<file path="src/rtl/pipeline_scoreboard_pkg.sv">
// Shared types and constants for the pipeline scoreboard and its users.
package pipeline_pkg;

  // Storage widths of a tracked write; large enough for any legal AW and STAGES (<= 7).
  localparam int unsigned SB_RD_W    = 16;
  localparam int unsigned SB_AVAIL_W = 3;

  // Forward select meaning "read the register file".
  localparam int unsigned FWD_REGFILE = 0;

  // Post-decode stage numbering.
  localparam int unsigned SB_EX  = 1;
  localparam int unsigned SB_MEM = 2;
  localparam int unsigned SB_WB  = 3;

  // First stage whose output carries the result, per instruction class.
  localparam int unsigned AVAIL_ALU  = 2;
  localparam int unsigned AVAIL_LOAD = 3;

  // One in-flight destination write.
  typedef struct packed {
    logic                  valid;
    logic [SB_RD_W-1:0]    rd;
    logic [SB_AVAIL_W-1:0] avail;
  } sb_entry_t;

  // Bound the availability stage to 1..stages.
  function automatic logic [SB_AVAIL_W-1:0] sb_clamp_avail(
    input logic [SB_AVAIL_W-1:0] avail,
    input int unsigned           stages
  );
    logic [SB_AVAIL_W-1:0] res;
    res = avail;
    if (avail == '0) begin
      res = SB_AVAIL_W'(1);
    end else if (32'(avail) > stages) begin
      res = SB_AVAIL_W'(stages);
    end
    return res;
  endfunction

endpackage

</file>
<file path="src/rtl/pipeline_scoreboard_if.sv">
// Decode-side bundle between the ID stage and the scoreboard.
interface pipeline_scoreboard_if #(
  parameter int unsigned STAGES  = 3,
  parameter int unsigned NUM_SRC = 2,
  parameter int unsigned AW      = 5
);
  localparam int unsigned SW = $clog2(STAGES + 1);

  logic                  issue_valid;
  logic                  issue_we;
  logic [AW-1:0]         issue_rd;
  logic [SW-1:0]         issue_avail;
  logic [NUM_SRC-1:0]    src_used;
  logic [NUM_SRC*AW-1:0] src_addr;
  logic                  flush;
  logic                  stall;
  logic [NUM_SRC*SW-1:0] fwd_sel;

  // ID stage: supplies decode info, consumes hazard decisions.
  modport master (
    output issue_valid, issue_we, issue_rd, issue_avail, src_used, src_addr, flush,
    input  stall, fwd_sel
  );

  // Scoreboard: consumes decode info, drives hold/bubble and bypass selects.
  modport slave (
    input  issue_valid, issue_we, issue_rd, issue_avail, src_used, src_addr, flush,
    output stall, fwd_sel
  );
endinterface

</file>
<file path="src/rtl/pipeline_scoreboard_sb_match.sv">
// Combinational match of one source operand against the in-flight write array.
module sb_match
  import pipeline_pkg::*;
#(
  parameter int unsigned STAGES = 3,
  parameter int unsigned AW     = 5
) (
  input  logic                   used_i,
  input  logic [AW-1:0]          addr_i,
  input  sb_entry_t [STAGES-1:0] entries_i,
  output logic                   hit_o,
  output logic [$clog2(STAGES+1)-1:0] sel_o,
  output logic                   stall_o
);
  localparam int unsigned SW = $clog2(STAGES + 1);

  // Scan oldest to youngest so the youngest producer overrides older ones.
  always_comb begin
    hit_o   = 1'b0;
    sel_o   = SW'(FWD_REGFILE);
    stall_o = 1'b0;
    if (used_i && (addr_i != '0)) begin
      for (int unsigned s = STAGES; s >= 1; s--) begin
        if (entries_i[s-1].valid && (entries_i[s-1].rd == SB_RD_W'(addr_i))) begin
          hit_o = 1'b1;
          if (s >= 32'(entries_i[s-1].avail)) begin
            sel_o   = SW'(s);
            stall_o = 1'b0;
          end else begin
            sel_o   = SW'(FWD_REGFILE);
            stall_o = 1'b1;
          end
        end
      end
    end
  end

endmodule

</file>
<file path="src/rtl/pipeline_scoreboard.sv">
// Hazard tracker and forwarding controller: tracks in-flight writes per post-ID stage,
// selects the youngest forwarding stage per source, or stalls ID until the result exists.
module pipeline_scoreboard
  import pipeline_pkg::*;
#(
  parameter int unsigned STAGES  = 3,
  parameter int unsigned NUM_SRC = 2,
  parameter int unsigned AW      = 5,
  parameter int unsigned CW      = 32
) (
  input  logic                  clock,
  input  logic                  reset,
  pipeline_scoreboard_if.slave  sb_if,
  output logic [STAGES-1:0]     stage_valid,
  output logic [CW-1:0]         stall_count,
  output logic [CW-1:0]         fwd_count
);
  localparam int unsigned SW = $clog2(STAGES + 1);

  sb_entry_t [STAGES-1:0] entries_q, entries_d;
  logic [CW-1:0]          stall_count_q, stall_count_d;
  logic [CW-1:0]          fwd_count_q, fwd_count_d;

  logic [NUM_SRC-1:0]     src_hit_c;
  logic [NUM_SRC-1:0]     src_stall_c;
  logic [NUM_SRC*SW-1:0]  fwd_sel_c;
  logic                   stall_c;
  logic                   any_fwd_c;

  // One matcher per source operand.
  for (genvar g = 0; g < NUM_SRC; g++) begin : g_src
    sb_match #(
      .STAGES (STAGES),
      .AW     (AW)
    ) u_match (
      .used_i    (sb_if.src_used[g]),
      .addr_i    (sb_if.src_addr[g*AW +: AW]),
      .entries_i (entries_q),
      .hit_o     (src_hit_c[g]),
      .sel_o     (fwd_sel_c[g*SW +: SW]),
      .stall_o   (src_stall_c[g])
    );
  end

  // Hold ID only for a live, unflushed instruction; a flush always wins.
  always_comb begin
    stall_c   = sb_if.issue_valid & ~sb_if.flush & (|src_stall_c);
    // A hit that does not stall always carries a non-zero stage select.
    any_fwd_c = |(src_hit_c & ~src_stall_c);
  end

  assign sb_if.stall   = stall_c;
  assign sb_if.fwd_sel = fwd_sel_c;

  // Shift tracked writes one stage older; stage 1 takes the accepted ID write or a bubble.
  always_comb begin
    entries_d = entries_q;
    for (int unsigned s = 1; s < STAGES; s++) begin
      entries_d[s] = entries_q[s-1];
    end
    entries_d[0].valid = sb_if.issue_valid & sb_if.issue_we & (sb_if.issue_rd != '0)
                         & ~stall_c & ~sb_if.flush;
    entries_d[0].rd    = SB_RD_W'(sb_if.issue_rd);
    entries_d[0].avail = sb_clamp_avail(SB_AVAIL_W'(sb_if.issue_avail), STAGES);
  end

  // Saturating performance counters.
  always_comb begin
    stall_count_d = stall_count_q;
    fwd_count_d   = fwd_count_q;
    if (stall_c && (stall_count_q != '1)) begin
      stall_count_d = stall_count_q + CW'(1);
    end
    if (!stall_c && any_fwd_c && (fwd_count_q != '1)) begin
      fwd_count_d = fwd_count_q + CW'(1);
    end
  end

  // State registers; reset empties the pipeline view immediately.
  always_ff @(posedge clock or posedge reset) begin
    if (reset) begin
      entries_q     <= '0;
      stall_count_q <= '0;
      fwd_count_q   <= '0;
    end else begin
      entries_q     <= entries_d;
      stall_count_q <= stall_count_d;
      fwd_count_q   <= fwd_count_d;
    end
  end

  // Debug view of occupied stages.
  always_comb begin
    stage_valid = '0;
    for (int unsigned s = 0; s < STAGES; s++) begin
      stage_valid[s] = entries_q[s].valid;
    end
  end

  assign stall_count = stall_count_q;
  assign fwd_count   = fwd_count_q;

endmodule

</file>
<file path="src/flat_wrapper.sv">
// flat-port wrapper written by rule: the top's interface ports become plain ports
module pipeline_scoreboard_flat import pipeline_pkg::*;
#(
  parameter int unsigned STAGES  = 3,
  parameter int unsigned NUM_SRC = 2,
  parameter int unsigned AW      = 5,
  parameter int unsigned CW      = 32
)
  (clock, reset, stage_valid, stall_count, fwd_count, sb_if_issue_valid, sb_if_issue_we, sb_if_issue_rd, sb_if_issue_avail, sb_if_src_used, sb_if_src_addr, sb_if_flush, sb_if_stall, sb_if_fwd_sel);
  pipeline_scoreboard_if #(.STAGES(STAGES), .NUM_SRC(NUM_SRC), .AW(AW)) sb_if_i ();
  input  logic clock;
  input  logic reset;
  output logic [STAGES-1:0] stage_valid;
  output logic [CW-1:0] stall_count;
  output logic [CW-1:0] fwd_count;
  input wire logic [$bits(sb_if_i.issue_valid)-1:0] sb_if_issue_valid;
  input wire logic [$bits(sb_if_i.issue_we)-1:0] sb_if_issue_we;
  input wire logic [$bits(sb_if_i.issue_rd)-1:0] sb_if_issue_rd;
  input wire logic [$bits(sb_if_i.issue_avail)-1:0] sb_if_issue_avail;
  input wire logic [$bits(sb_if_i.src_used)-1:0] sb_if_src_used;
  input wire logic [$bits(sb_if_i.src_addr)-1:0] sb_if_src_addr;
  input wire logic [$bits(sb_if_i.flush)-1:0] sb_if_flush;
  output wire logic [$bits(sb_if_i.stall)-1:0] sb_if_stall;
  output wire logic [$bits(sb_if_i.fwd_sel)-1:0] sb_if_fwd_sel;
  assign sb_if_i.issue_valid = sb_if_issue_valid;
  assign sb_if_i.issue_we = sb_if_issue_we;
  assign sb_if_i.issue_rd = sb_if_issue_rd;
  assign sb_if_i.issue_avail = sb_if_issue_avail;
  assign sb_if_i.src_used = sb_if_src_used;
  assign sb_if_i.src_addr = sb_if_src_addr;
  assign sb_if_i.flush = sb_if_flush;
  assign sb_if_stall = sb_if_i.stall;
  assign sb_if_fwd_sel = sb_if_i.fwd_sel;
  pipeline_scoreboard #(.STAGES(STAGES), .NUM_SRC(NUM_SRC), .AW(AW), .CW(CW)) u_core (.clock(clock), .reset(reset), .sb_if(sb_if_i), .stage_valid(stage_valid), .stall_count(stall_count), .fwd_count(fwd_count));
endmodule
</file>
<file path="config.mk">
export PLATFORM = ihp-sg13g2
export DESIGN_NAME = pipeline_scoreboard_flat
export DESIGN_NICKNAME = d
export VERILOG_FILES = /design/src/rtl/pipeline_scoreboard_pkg.sv /design/src/rtl/pipeline_scoreboard_if.sv /design/src/rtl/pipeline_scoreboard_sb_match.sv /design/src/rtl/pipeline_scoreboard.sv /design/src/flat_wrapper.sv
export SDC_FILE = /design/constraint.sdc
export NUM_CORES = 1
export LEC_CHECK = 0
export BUFFER_PORTS_ARGS = -buffer_cell sg13g2_buf_2
export CAP_MARGIN = 30
export CORE_UTILIZATION = 56
export CTS_BUF_LIST = sg13g2_buf_4
export CTS_CLUSTER_DIAMETER = 120
export DETAILED_ROUTE_END_ITERATION = 16
export PLACE_DENSITY_LB_ADDON = 0.2
export SLEW_MARGIN = 10
export SYNTH_ARGS = -nofsm -noshare
export SYNTH_HDL_FRONTEND = slang
export SYNTH_SLANG_ARGS = --single-unit
</file>
<file path="constraint.sdc">
create_clock -name clock -period 2.7 [get_ports clock]
set_input_delay 0.27 -clock clock [delete_from_list [all_inputs] [get_ports clock]]
set_output_delay 0.27 -clock clock [all_outputs]
set_load 0.02 [all_outputs]
</file>
* Yosys cells after proc, flatten, opt, wreduce, memory -nomap -nowiden
Index checks and enable logic that the tools add are counted.
Widths: inputs -> output; s select.
** Word-level totals
- Register bits after elaboration :: 88
- Latch bits :: 0
- RAM bits :: 0
- Memory bits (read-only) :: 0
- Input port bits :: 24
- Output and inout bits :: 72
- Memories :: 0
** Operators by class
- Add/subtract/negate cells :: 2
- $mul :: 0
- Div/mod/pow operators :: 0
- Magnitude comparators :: 3
- Equality and inequality tests :: 8
- Shift operators :: 0
- Multiplexer cells :: 31
- Bitwise operators :: 10
- Reductions and logical operators :: 18
** Operators with widths (number)
- $add 32x1->32 const B :: 2
- $ne 32x32->1 const B :: 2
- $eq 5x5->1 :: 6
- $mux 2 :: 11
- $mux 1 :: 20
- $reduce_bool 5->1 :: 3
- $logic_and 1x1->1 :: 11
- $and 1x1->1 :: 6
- $ge 2x2->1 const A :: 2
- $reduce_or 2->1 :: 2
- $and 2x2->2 :: 1
- $ge 1x2->1 const A :: 1
- $logic_not 2->1 :: 1
- $not 1->1 :: 2
- $not 2->2 :: 1
- $logic_not 1->1 :: 1

* Depth between registers and ports, before layout
Gate-level depths: netlist of the first run.
- Word-level depth :: 11
- Gate-level depth with buffers :: 11

* By module
A second synthesis of the first run with hierarchy kept.
** Unflattened totals
- Cell total of the unflattened synthesis :: 473
- Area, all modules :: 8601.8 um2
** Modules (own cells, without submodules)
- pipeline_scoreboard :: instances 1, cells an instance 333, area an instance 6998.0 um2, seq. area each 4311.0 um2
- sb_match :: instances 2, cells an instance 70, area an instance 801.9 um2, seq. area each 0.0 um2

* Least setup slack after synthesis of the first run
No wires, ideal clock.
- Kind :: register -> register
- From :: reg u_core.stall_count_q[1], in the netlist u_core.stall_count[1]
- To :: reg u_core.stall_count_q[20], in the netlist u_core.stall_count[20]
- Library setup time :: 0.125 ns
- Arrival :: 1.735 ns
- Required time :: 2.575 ns
- Slack :: 0.840 ns
- Cell stages (with the launch flop) :: 11
- Clock period less this slack :: 1.860 ns
- Cell sequence :: dfrbpq_1 -> and4_1 -> buf_4 -> and4_1 -> buf_8 -> and3_2 -> and2_2 -> nand4_1 -> nor4_2 -> nand4_1 -> xnor2_1
** On the way
- Word-level cells in the longest chain between the ends :: 2
** RTL lines
- start, declared :: RTL line pipeline_scoreboard.sv:21 : logic [CW-1:0] stall_count_q, stall_count_d;
- start signal, assigned :: RTL line pipeline_scoreboard.sv:87 : stall_count_q <= stall_count_d;
- parallel branches: the longest is 2 deep, another holds $add 32x1->32
Several ways; the timed one is not identified.
A chain may end at the register's enable or synchronous reset.

* Worst setup path after layout of the first run
- From :: reg u_core.entries_q, in the netlist u_core.entries_d[26]
- To :: reg u_core.fwd_count_q[5], in the netlist u_core.fwd_count[5]
** On the way
- Word-level cells in the longest chain between the ends :: 9
** RTL lines
- start, declared :: RTL line pipeline_scoreboard.sv:20 : sb_entry_t [STAGES-1:0] entries_q, entries_d;
- start signal, assigned :: RTL line pipeline_scoreboard.sv:86 : entries_q <= entries_d;
- $eq 5x5->1 :: RTL line pipeline_scoreboard_sb_match.sv:24 : if (entries_i[s-1].valid && (entries_i[s-1].rd == SB_RD_W'(addr_i))) begin
- $logic_and 1x1->1 :: RTL line pipeline_scoreboard_sb_match.sv:24
- $mux 1 :: RTL line pipeline_scoreboard_sb_match.sv:24
- $mux 1 :: RTL line pipeline_scoreboard_sb_match.sv:22 : if (used_i && (addr_i != '0)) begin
- $reduce_or 2->1 or $not 2->2 (tied branches) :: RTL line pipeline_scoreboard.sv:47, pipeline_scoreboard.sv:49
- $and 1x1->1 or $and 2x2->2 (tied branches) :: RTL line pipeline_scoreboard.sv:47, pipeline_scoreboard.sv:49
- $logic_not 1->1 or $reduce_or 2->1 (tied branches) :: RTL line pipeline_scoreboard.sv:74, pipeline_scoreboard.sv:49
- $logic_and 1x1->1 * (2 in a row) :: RTL line pipeline_scoreboard.sv:74 : if (!stall_c && any_fwd_c && (fwd_count_q != '1)) begin
- end signal, assigned :: RTL line pipeline_scoreboard.sv:88 : fwd_count_q <= fwd_count_d;
- end, declared :: RTL line pipeline_scoreboard.sv:22 : logic [CW-1:0] fwd_count_q, fwd_count_d;
Every way passes the cells marked *; elsewhere a longest branch is shown, timed or not.

==> impl_results.md, run 1 <==
* Largest family of logic cells by synthesized area: simple AND/OR/NAND/NOR gates
* Simple-gate share of the synthesized area at 0.207
* Dpl cell area at 8480 um2
* Post-DRT Antenna Nets at 0
* Boundary Pins at 96
* HPWL Detailed at 10600 um
* XOR/XNOR Fraction of Synth Area at 0.172
* Fin. Hold Viols at 0
* Antenna Cells at 0
* Global routing usage on Metal3 at 0.122
* DR vias at 3082
* Initial DRC count at 110
* GRT Resource Usage Total at 0.0813
* LEAKAGE at 311 nW
* Share of cells above drive strength 1 at 0.230
* Largest cells by area after synthesis: dfrbpq_1 56%, xnor2_1 8.6%, xor2_1 8.6%, nand2_1 2.6%, nor4_1 2.6%
* Largest net degree at the start of global routing at 17
* First-pass GRT wire length at 21700 um
* Clock sink total at 86
* FMAX at 468 MHz
* Synthesized area at 7580 um2
* Clock latency on the worst-skew pair at 280 ps
* Netlist cell types at 32
* Post-synthesis average cell area at 19.6 um2
* CTS resizes at 0
* Metal4 Use GR at 0
* Fin. max-slew vios at 0
* Post-CTS Setup Bufs at 0
* Worst Path Required at 2860 ps
* Die width at 151 um
* Flops & latches, synth at 86
* Core ar. at 13100 um2
* Setup violators final at 0
* Worst setup margin at 563 ps
* Seq/Total Area, Yosys at 0.556
* Final setup TNS at 0 ps
* YS warnings at 1
* Count leader, synth: dfrbpq_1
* RSZ-0062 raised after global routing: false
* DRT Wirelength at 13200 um
* Crit path DAT at 2300 ps
* Ys flop type: dfrbpq_1
* Final min period at 2140 ps
* Wire length per cell at 25.5 um
* Least-Margin Pin Slew at 335 ps
* CTS tree: done
* Post-cts hold buffer count at 0
* Clock transition at path regs at 50 ps
* Initial Util at 0.578
* Syn Inst Count at 386
* WHS at 80.7 ps
* Synth cell count leaders: 86 x dfrbpq_1, 45 x xnor2_1, 45 x xor2_1, 27 x nand2_1, 21 x nand3_1
* Via density at 5.96
* Placed instance count at 490
* DIE HEIGHT at 151 um
* Number of global-route vias before repair at 3311
* DR DRC count at 0
* Compound-Gate Fraction of Synth Area at 0.0232
* Gr ovfl total at 0
* Port Buf Inserts at 95
* Final Cell Area at 8780 um2
* Htree depth at 4
* Setup CP Type: reg -> reg
* Initial antenna violation count at 0
* CTS Root Buffer Type: buf_4
* Fin crit share at 0.791
* Number of fill cells at 657
* Max-Cap Viols at 0
* Critical path fanouts, max at 7
* Final clock skew at 5.43 ps
* GP Congestion at 0.506
* Post-synth top area cell: dfrbpq_1
* Total CTS buffers at 17
* Failing checks: fanout limit
* Max clock buf depth at 2
* Top Usage Layer GRT: Metal2
* Nets at 533
* Fin cells at 517
* Number of core rows at 30
* Pins over their fanout limit at 1
* Power per cell area at 268 nW/um2
* Die area at 22900 um2
* Endpoint class of the critical path: register
* Worst hold-check path type: in -> reg
* Yosys top cell area share at 0.556
* Status: finished, violations left
* Worst IR Drop VDD at 7490 uV
* Mux share of post-synthesis cell area at 0.0120
* TAP cells at 0
* Area grow syn2layout at 15.8%
* DRT Pass-1 Iters at 4
* Max-Slew Margin vs Limit at 0.867
* Worst slack, placed at 435 ps
* GR Metal2 Demand/Resource at 0.214
* Post-synth net total at 410
* Critical path launch point type: register
-- path summary, 6_finish.rpt --
| kind | start | endpoint | slack [ps] | cells past startpoint |
|---|---|---|---|---|
| max | u_core.entries_d[26] | u_core.fwd_count[5] | 560 | 10 |
| min | sb_if_issue_rd[2] | u_core.entries_d[25] | 80 | 1 |
| max reg2reg | u_core.entries_d[26] | u_core.fwd_count[5] | 560 | 10 |
| min reg2reg | u_core.entries_d[20] | u_core.entries_d[40] | 200 | 0 |
| max in group asynchronous | reset | u_core.fwd_count[11] | 1670 | 5 |
| min in group asynchronous | reset | u_core.stall_count[3] | 320 | 2 |
-- cells in the final DEF, fill, tap and decap left out --
| cell | netlist | final |
|---|---|---|
| a21o_1 | 1 | 1 |
| a21oi_1 | 2 | 2 |
| a21oi_2 | 1 | 1 |
| a221oi_1 | 2 | 2 |
| a22oi_1 | 6 | 6 |
| and2_1 | 10 | 10 |
| and2_2 | 1 | 1 |
| and3_1 | 9 | 9 |
| and3_2 | 1 | 1 |
| and4_1 | 9 | 9 |
| buf_1 | 10 | 23 |
| buf_2 | 2 | 95 |
| buf_4 | 1 | 17 |
| dfrbpq_1 | 86 | 86 |
| inv_1 | 18 | 28 |
| mux2_1 | 5 | 5 |
| nand2_1 | 27 | 27 |
| nand2b_1 | 8 | 8 |
| nand3_1 | 21 | 21 |
| nand3b_1 | 1 | 1 |
| nand4_1 | 11 | 11 |
| nor2_1 | 16 | 16 |
| nor3_1 | 12 | 12 |
| nor4_1 | 18 | 18 |
| nor4_2 | 4 | 4 |
| o21ai_1 | 4 | 4 |
| or2_1 | 4 | 4 |
| or3_1 | 1 | 1 |
| or4_1 | 4 | 4 |
| xnor2_1 | 45 | 45 |
| xor2_1 | 45 | 45 |
-- cells by family after synthesis --
group / Yosys count
AND/OR/NAND/NOR: 157
AO/OA/AOI/OAI: 16
multiplexers: 5
buffers and inverters: 32
flip-flops: 86
XOR/XNOR: 90
-- worst max-delay path: stages (launching register included) --
cell	delay (ps)
dfrbpq_1	220
xor2_1	120
nor4_1	310
and2_1	200
mux2_1	190
a22oi_1	160
nand3b_1	230
buf_1	170
buf_1	140
nor4_1	150
xor2_1	130
-- final cells by class --
class | instances | area [um2] | share of cell area
sequential | 86 | 4210 | 0.480
multi-input combinational | 268 | 3140 | 0.358
timing repair buffer | 118 | 1030 | 0.117
clock buffer | 17 | 247 | 0.0281
inverter | 18 | 98.0 | 0.0112
clock inverter | 10 | 54.4 | 0.00620
-- power breakdown --
group | switching [W] | internal, W
clock | 0.000274 | 0.000241
sequential | 0.0000184 | 0.00171
combinational | 0.0000603 | 0.0000432
total | 0.000353 | 0.00200
-- registers in the layout, summed over array words and instances (netlist names) --
name                cells
u_core.entries_d       14
u_core.stage_valid      3
u_core.fwd_count       32
u_core.entries_q        5
u_core.stall_count     32
-- per-layer routing --
metal	routed length, um	share of wire
Metal3	5580	0.42
Metal5	0	0
Metal4	209	0.016
Metal2	7410	0.56
-- metrics by stage --
step                 util  power [W]
CTS                 0.669    0.00237
global route        0.669    0.00243
global placement    0.646    0.00186
detailed placement  0.646    0.00186
floorplan               -    0.00181
finish              0.669    0.00235
No activity file was read; power rests on OpenSTA's default activity.
==> run 2, diff against run 1 <==
--- a/config.mk
+++ b/config.mk
@@ -5,9 +5,10 @@
 export SDC_FILE = /design/constraint.sdc
 export NUM_CORES = 1
 export LEC_CHECK = 0
+export ABC_AREA = 1
 export BUFFER_PORTS_ARGS = -buffer_cell sg13g2_buf_2
 export CAP_MARGIN = 30
-export CORE_UTILIZATION = 56
+export CORE_UTILIZATION = 52
 export CTS_BUF_LIST = sg13g2_buf_4
 export CTS_CLUSTER_DIAMETER = 120
 export DETAILED_ROUTE_END_ITERATION = 16
==> constraint.sdc (replaced) <==
create_clock -name clock -period 1.7 [get_ports clock]
set_input_delay 0.17 -clock clock [delete_from_list [all_inputs] [get_ports clock]]
set_output_delay 0.17 -clock clock [all_outputs]
set_load 0.02 [all_outputs]
==> run 2 against run 1 <==
  * The run ends with fanout limit, setup timing unresolved
  * Utilization increased by 15 points
  * Combinational power rose to 2.6 times the previous value
  * First-iteration DRC count rose to 4.9 times the previous value
  * Die area increased by 17%
==> impl_results.md, run 2 <==
* Status: finished, violations left
* Failing checks: fanout limit, setup timing
* Setup violators final at 65
* Clock power share at 0.223
* Critical path fanouts, max at 8
* RSZ-0062 raised after global routing: true
* Initial Util at 0.539
* Final clock skew at 10.0 ps
* Port Buf Inserts at 95
* Boundary Pins at 96
* Final min period at 2270 ps
* LEAKAGE at 292 nW
* Power per cell area at 298 nW/um2
* DR WL Metal4 at 3120 um
* Max clock buf depth at 2
* Setup CP Type: reg -> reg
* DR DRC count at 0
* Antenna Cells at 0
* Switching power of the nets at 0.000658 W
* Post-synthesis average cell area at 15.3 um2
* Pins over their fanout limit at 1
* Count leader, synth: nand2_1
* CTS Root Buffer Type: buf_4
* CTS tree: done
* Seq/Total Area, Yosys at 0.489
* Die area at 26800 um2
* Endpoint class of the critical path: register
* Least-Margin Pin Slew at 256 ps
* Multi-input logic area at 4070 um2
* GP Congestion at 0.535
* Reg area at 4230 um2
* Fin. Hold Viols at 0
* Largest cells by area after synthesis: dfrbpq_1 49%, nand2_1 8.4%, xnor2_1 7.2%, inv_1 4.9%, nand3_1 4.3%
* Initial DRC count at 535
* Initial antenna violation count at 0
* Wire length per cell at 26.4 um
* Syn Inst Count at 565
* Gr ovfl total at 0
* Max-Slew Margin vs Limit at 0.898
* Sw frac at 0.168
* DR vias at 5981
* DRT Pass-1 Iters at 4
* Largest net degree at the start of global routing at 17
* Die width at 164 um
* Number of global-route vias before repair at 5699
* Ys flop type: dfrbpq_1
* Most frequent cells in the layout: 261 x buf_1, 115 x buf_2, 80 x inv_1
* Share of cells above drive strength 1 at 0.276
* Flops & latches, synth at 86
* WHS at 45.7 ps
* Number of core rows at 33
* Metal3 WL at 9570 um
* Htree depth at 4
* First-pass GRT wire length at 37900 um
* Clock latency on the worst-skew pair at 300 ps
* Clock sink total at 86
* Post-route Metal2 wirelength at 13400 um
* Dpl cell area at 10800 um2
* Post-synth top area cell: dfrbpq_1
* Core ar. at 16000 um2
* Internal power at 0.00325 W
* HPWL Detailed at 14900 um
* Yosys top cell area share at 0.489
* Max-Cap Viols at 0
* TAP cells at 0
* Post-synth net total at 589
* FMAX at 441 MHz
* Total CTS buffers at 17
* Fin crit share at 1.33
* Final Cell Area at 13100 um2
* Synthesized area at 8620 um2
* Crit path DAT at 2430 ps
* Post-DRT Antenna Nets at 0
* Clock transition at path regs at 50 ps
* Sequential share of power at 0.708
* Worst Path Required at 1860 ps
* Combinational power share at 0.069
* Worst hold-check path type: in -> reg
* Fin. max-slew vios at 0
* Area grow syn2layout at 52.5%
* Critical path launch point type: register
* DIE HEIGHT at 164 um
* Number of fill cells at 558
* Worst setup margin at -566 ps
* Nets at 1007
* Util after Layout at 0.822
* DRT Wirelength at 26100 um
* YS warnings at 1
* Via density at 6.04
* GRT Resource Usage Total at 0.126
* Worst IR Drop VDD at 5110 uV
* Commonest non-fill, non-tap cell in the layout: buf_1
* Synth cell count leaders: 100 x nand2_1, 86 x dfrbpq_1, 77 x inv_1, 43 x xnor2_1, 41 x nand3_1
* Netlist cell types at 30
-- run 2: cell count changes after synthesis, sizes merged, moves of 15 or more --
cell   previous run  this run
inv              18        77
nand2            27       121
nand3            21        41
nand4            11        26
nor2             16        31
nor3             12        32
nor4             22         3
o21ai             4        31
xor2             45        11
-- run 2: per-stage QoR --
stage / power (W) / setup WS, ps / TNS [ps] / std cells
after CTS: 0.00388 / -293 / -13220 / 982
final: 0.00391 / -566 / -29630 / 991
after floorplan: 0.00290 / -351 / -18020 / 565
after global placement: 0.00302 / -242 / -10140 / 811
after detailed placement: 0.00302 / -454 / -16640 / 812
after global routing: 0.00402 / -746 / -38450 / 991
-- run 2: final timing paths --
path	start	endpoint	slack, ps	depth (start not counted)
setup reg to reg	u_core.fwd_count[2]	u_core.fwd_count[14]	-570	19
hold / removal	sb_if_issue_we	u_core.stage_valid[0]	50	3
hold reg to reg	u_core.entries_d[20]	u_core.entries_d[40]	200	0
min in group asynchronous	reset	u_core.stall_count[3]	130	2
max in group asynchronous	reset	u_core.fwd_count[13]	1030	4
setup / recovery	u_core.fwd_count[2]	u_core.fwd_count[14]	-570	19
-- run 2: per-layer routing --
layer	track usage	part of all wire
Metal5	0	0.00092
Metal4	0.0313	0.12
Metal3	0.165	0.37
Metal2	0.329	0.51
-- run 2: power groups by stage --
stage / logic [W] / clock network [W] / registers [W]
after floorplan: 0.0000873 / 0 / 0.00282
after global placement: 0.000221 / 0 / 0.00280
after detailed placement: 0.000225 / 0 / 0.00280
after CTS: 0.000254 / 0.000863 / 0.00276
after global routing: 0.000291 / 0.000960 / 0.00277
final: 0.000270 / 0.000870 / 0.00277
-- run 2: final cells by class --
cell class	instances	area share
Multi-Input combinational cell	385	0.309
Timing Repair Buffer	416	0.313
Clock inverter	10	0.00414
Sequential cell	86	0.322
Clock buffer	17	0.0188
Inverter	77	0.0331
-- run 2: cell families (layout without fill, tap and decap cells) --
| family | count (synthesis) | after routing | share of synthesized area |
|---|---|---|---|
| simple gates | 276 | 276 | 0.286 |
| buf+inv | 94 | 520 | 0.0728 |
| flops | 86 | 86 | 0.489 |
| compound gates | 54 | 54 | 0.0589 |
| xor+xnor | 54 | 54 | 0.0909 |
| mux | 1 | 1 | 0.00211 |
-- run 2: repair_timing --
| action | 4_1_cts | 5_1_grt |
|---|---|---|
| setup endpoints to repair | 65 | 68 |
| resized for setup | 62 | 44 |
| setup buffers | 172 | 38 |
| hold buffers | 6 | 0 |
| hold endpoints to repair | 6 | 0 |
| pin swaps | 35 | 40 |
-- run 2: critical path, stage by stage, from the launching register on --
cell	delay, ps
dfrbpq_1	190
nand3_1	170
nor3_2	150
nand3_1	140
nor3_2	120
buf_1	90
nand4_1	110
buf_2	110
nor2_2	50
nand3_1	140
nor2b_2	80
nand3_1	120
nor3_2	100
nand3_1	130
nand2_2	60
buf_8	110
buf_16	80
buf_16	70
nand2_2	40
o21ai_1	50
==> run 3, diff against run 2 <==
--- a/config.mk
+++ b/config.mk
@@ -8,10 +8,12 @@
 export ABC_AREA = 1
 export BUFFER_PORTS_ARGS = -buffer_cell sg13g2_buf_2
 export CAP_MARGIN = 30
+export CORE_ASPECT_RATIO = 0.7
 export CORE_UTILIZATION = 52
 export CTS_BUF_LIST = sg13g2_buf_4
 export CTS_CLUSTER_DIAMETER = 120
 export DETAILED_ROUTE_END_ITERATION = 16
+export HOLD_SLACK_MARGIN = 0.06
 export PLACE_DENSITY_LB_ADDON = 0.2
 export SLEW_MARGIN = 10
 export SYNTH_ARGS = -nofsm -noshare
==> run 3 against run 2 <==
  * Count of clock-buffer cells in the layout unchanged
  * Combinational power is 2% lower
  * Critical endpoint is now u_core.stall_count[10]
  * The flow still finishes with violations (fanout limit, setup timing)
  * Highest routed layer unchanged
  * Clock skew rose by 3.6 ps
  * Final area down 2.1%
  * Non-clock buffer count down 18
  * Largest cell class unchanged
  * Largest power group unchanged
  * First-iteration DRC count increased by 11%
  * Power barely moved
==> impl_results.md, run 3 (synthesis gave the netlist of run 2 again) <==
* Crit path DAT at 2490 ps
* Combinational power share at 0.068
* Final Cell Area at 12900 um2
* GP Congestion at 0.502
* Wire length per cell at 25.7 um
* Max-Slew Margin vs Limit at 0.892
* Worst setup margin at -598 ps
* Area grow syn2layout at 49.3%
* Die area at 27000 um2
* Endpoint class of the critical path: register
* Worst R2R Path Depth at 17
* First-pass GRT wire length at 35800 um
* Pins over their fanout limit at 1
* Setup CP Type: reg -> reg
* Die width at 189 um
* Most frequent cells in the layout: 243 x buf_1, 116 x buf_2, 81 x inv_1
* Final min period at 2300 ps
* Core ar. at 16300 um2
* Htree depth at 4
* Number of core rows at 28
* Post-DRT Antenna Nets at 0
* Dpl cell area at 10800 um2
* DR DRC count at 0
* Internal power at 0.00324 W
* Switching power of the nets at 0.000671 W
* HPWL Detailed at 15200 um
* Fin. max-slew vios at 0
* Sequential share of power at 0.706
* Initial DRC count at 592
* Power per cell area at 304 nW/um2
* Total CTS buffers at 17
* Status: finished, violations left
* Initial Util at 0.530
* WP buf/inv at 6
* FF-to-FF Start: u_core.stall_count[2]
* Boundary Pins at 96
* Reg2reg end: u_core.stall_count[10]
* LEAKAGE at 311 nW
* Share of cells above drive strength 1 at 0.279
* Clock latency on the worst-skew pair at 310 ps
* GRT Resource Usage Total at 0.116
* R2r setup slk at -600 ps
* Gr ovfl total at 0
* Max clock buf depth at 2
* Failing checks: fanout limit, setup timing
* Cell family with most CP delay: simple AND/OR/NAND/NOR gates
* Nets at 989
* Sw frac at 0.171
* Critical path fanouts, max at 7
* RSZ-0062 raised after global routing: true
* Worst-path cell chain: buf_2 > inv_2 > nor3_2 > nand4_1 > buf_1 > nor3_2 > nand4_1 > buf_2 > nor3_2 > nand4_1 > nor3_2 > nand4_1 > buf_8 > buf_8 > nand3_1 > nand2_1 > nand2_2
* Clock transition at path regs at 60 ps
* FMAX at 435 MHz
* Critical path launch point type: register
* Metal3 WL at 9760 um
* CTS Root Buffer Type: buf_4
* DR WL Metal4 at 2590 um
* Slowest stage delay, CP at 200 ps
* Max-Cap Viols at 0
* Worst hold-check path type: in -> async
* Worst Path Required at 1890 ps
* DRT Wirelength at 25000 um
* Post-route Metal2 wirelength at 12500 um
* Initial antenna violation count at 0
* Least-Margin Pin Slew at 270 ps
* DR vias at 5789
* Final clock skew at 13.6 ps
* Commonest non-fill, non-tap cell in the layout: buf_1
* Fin. Hold Viols at 0
* Setup violators final at 65
* DIE HEIGHT at 143 um
* Antenna Cells at 0
* Clock sink total at 86
* Number of global-route vias before repair at 5418
* Clock power share at 0.226
* Port Buf Inserts at 95
* Via density at 5.95
* Highest routed layer: Metal5
* CTS tree: done
* DRT Pass-1 Iters at 5
* TAP cells at 0
* Final setup TNS at -31940 ps
* Slowest CP cell: nand4_1
* Worst IR Drop VDD at 3890 uV
* Fin crit share at 1.35
* Largest net degree at the start of global routing at 17
run 3: worst max path at each step:
stage                                from                      to  slack, ps  cells past startpoint
finish              u_core.stall_count[2]  u_core.stall_count[10]       -600                     17
global route        u_core.stall_count[2]  u_core.stall_count[10]       -730                     17
CTS                 u_core.stall_count[1]  u_core.stall_count[21]       -330                     15
detailed placement    u_core.fwd_count[2]     u_core.fwd_count[5]       -340                     15
global placement      u_core.fwd_count[2]     u_core.fwd_count[0]       -340                     14
floorplan             u_core.fwd_count[0]    u_core.fwd_count[18]       -350                     15
run 3: per-layer routing:
layer,track usage,up-vias
Metal1,-,2724
Metal2,0.313,2644
Metal3,0.165,410
Metal4,0.00519,11
Metal5,0.000646,-
run 3: what timing repair did:
action / 4_1_cts / 5_1_grt
endpoints found under the hold margin: 8 / 0
setup buffers: 115 / 48
resized for setup: 68 / 35
pin swaps: 27 / 34
setup endpoints to repair: 65 / 67
hold buffers: 8 / 0
run 3: cell type report:
class,instances,area (um2)
inverter,77,441
fill,646,3390
sequential,86,4220
multi-input combinational,385,4070
timing repair buffer,398,3830
clock inverter,10,54.4
clock buffer,17,247
run 3: power groups by stage:
| stage | combinational [W] | clock, W | sequential [W] |
|---|---|---|---|
| 2_1_floorplan | 0.0000873 | 0 | 0.00282 |
| 3_3_place_gp | 0.000216 | 0 | 0.00279 |
| 3_5_place_dp | 0.000222 | 0 | 0.00280 |
| 4_1_cts | 0.000252 | 0.000868 | 0.00276 |
| 5_1_grt | 0.000286 | 0.000982 | 0.00276 |
| 6_report | 0.000264 | 0.000885 | 0.00276 |
run 3: stage by stage:
step	total power [W]	cells	utilization	setup slack, ps	hold slack (ps)
detailed placement	0.00302	807	0.664	-343	184
global route	0.00403	973	0.792	-725	117
CTS	0.00388	949	0.768	-333	99.8
global placement	0.00301	807	0.664	-336	186
floorplan	0.00290	565	-	-351	184
finish	0.00391	973	0.792	-598	133
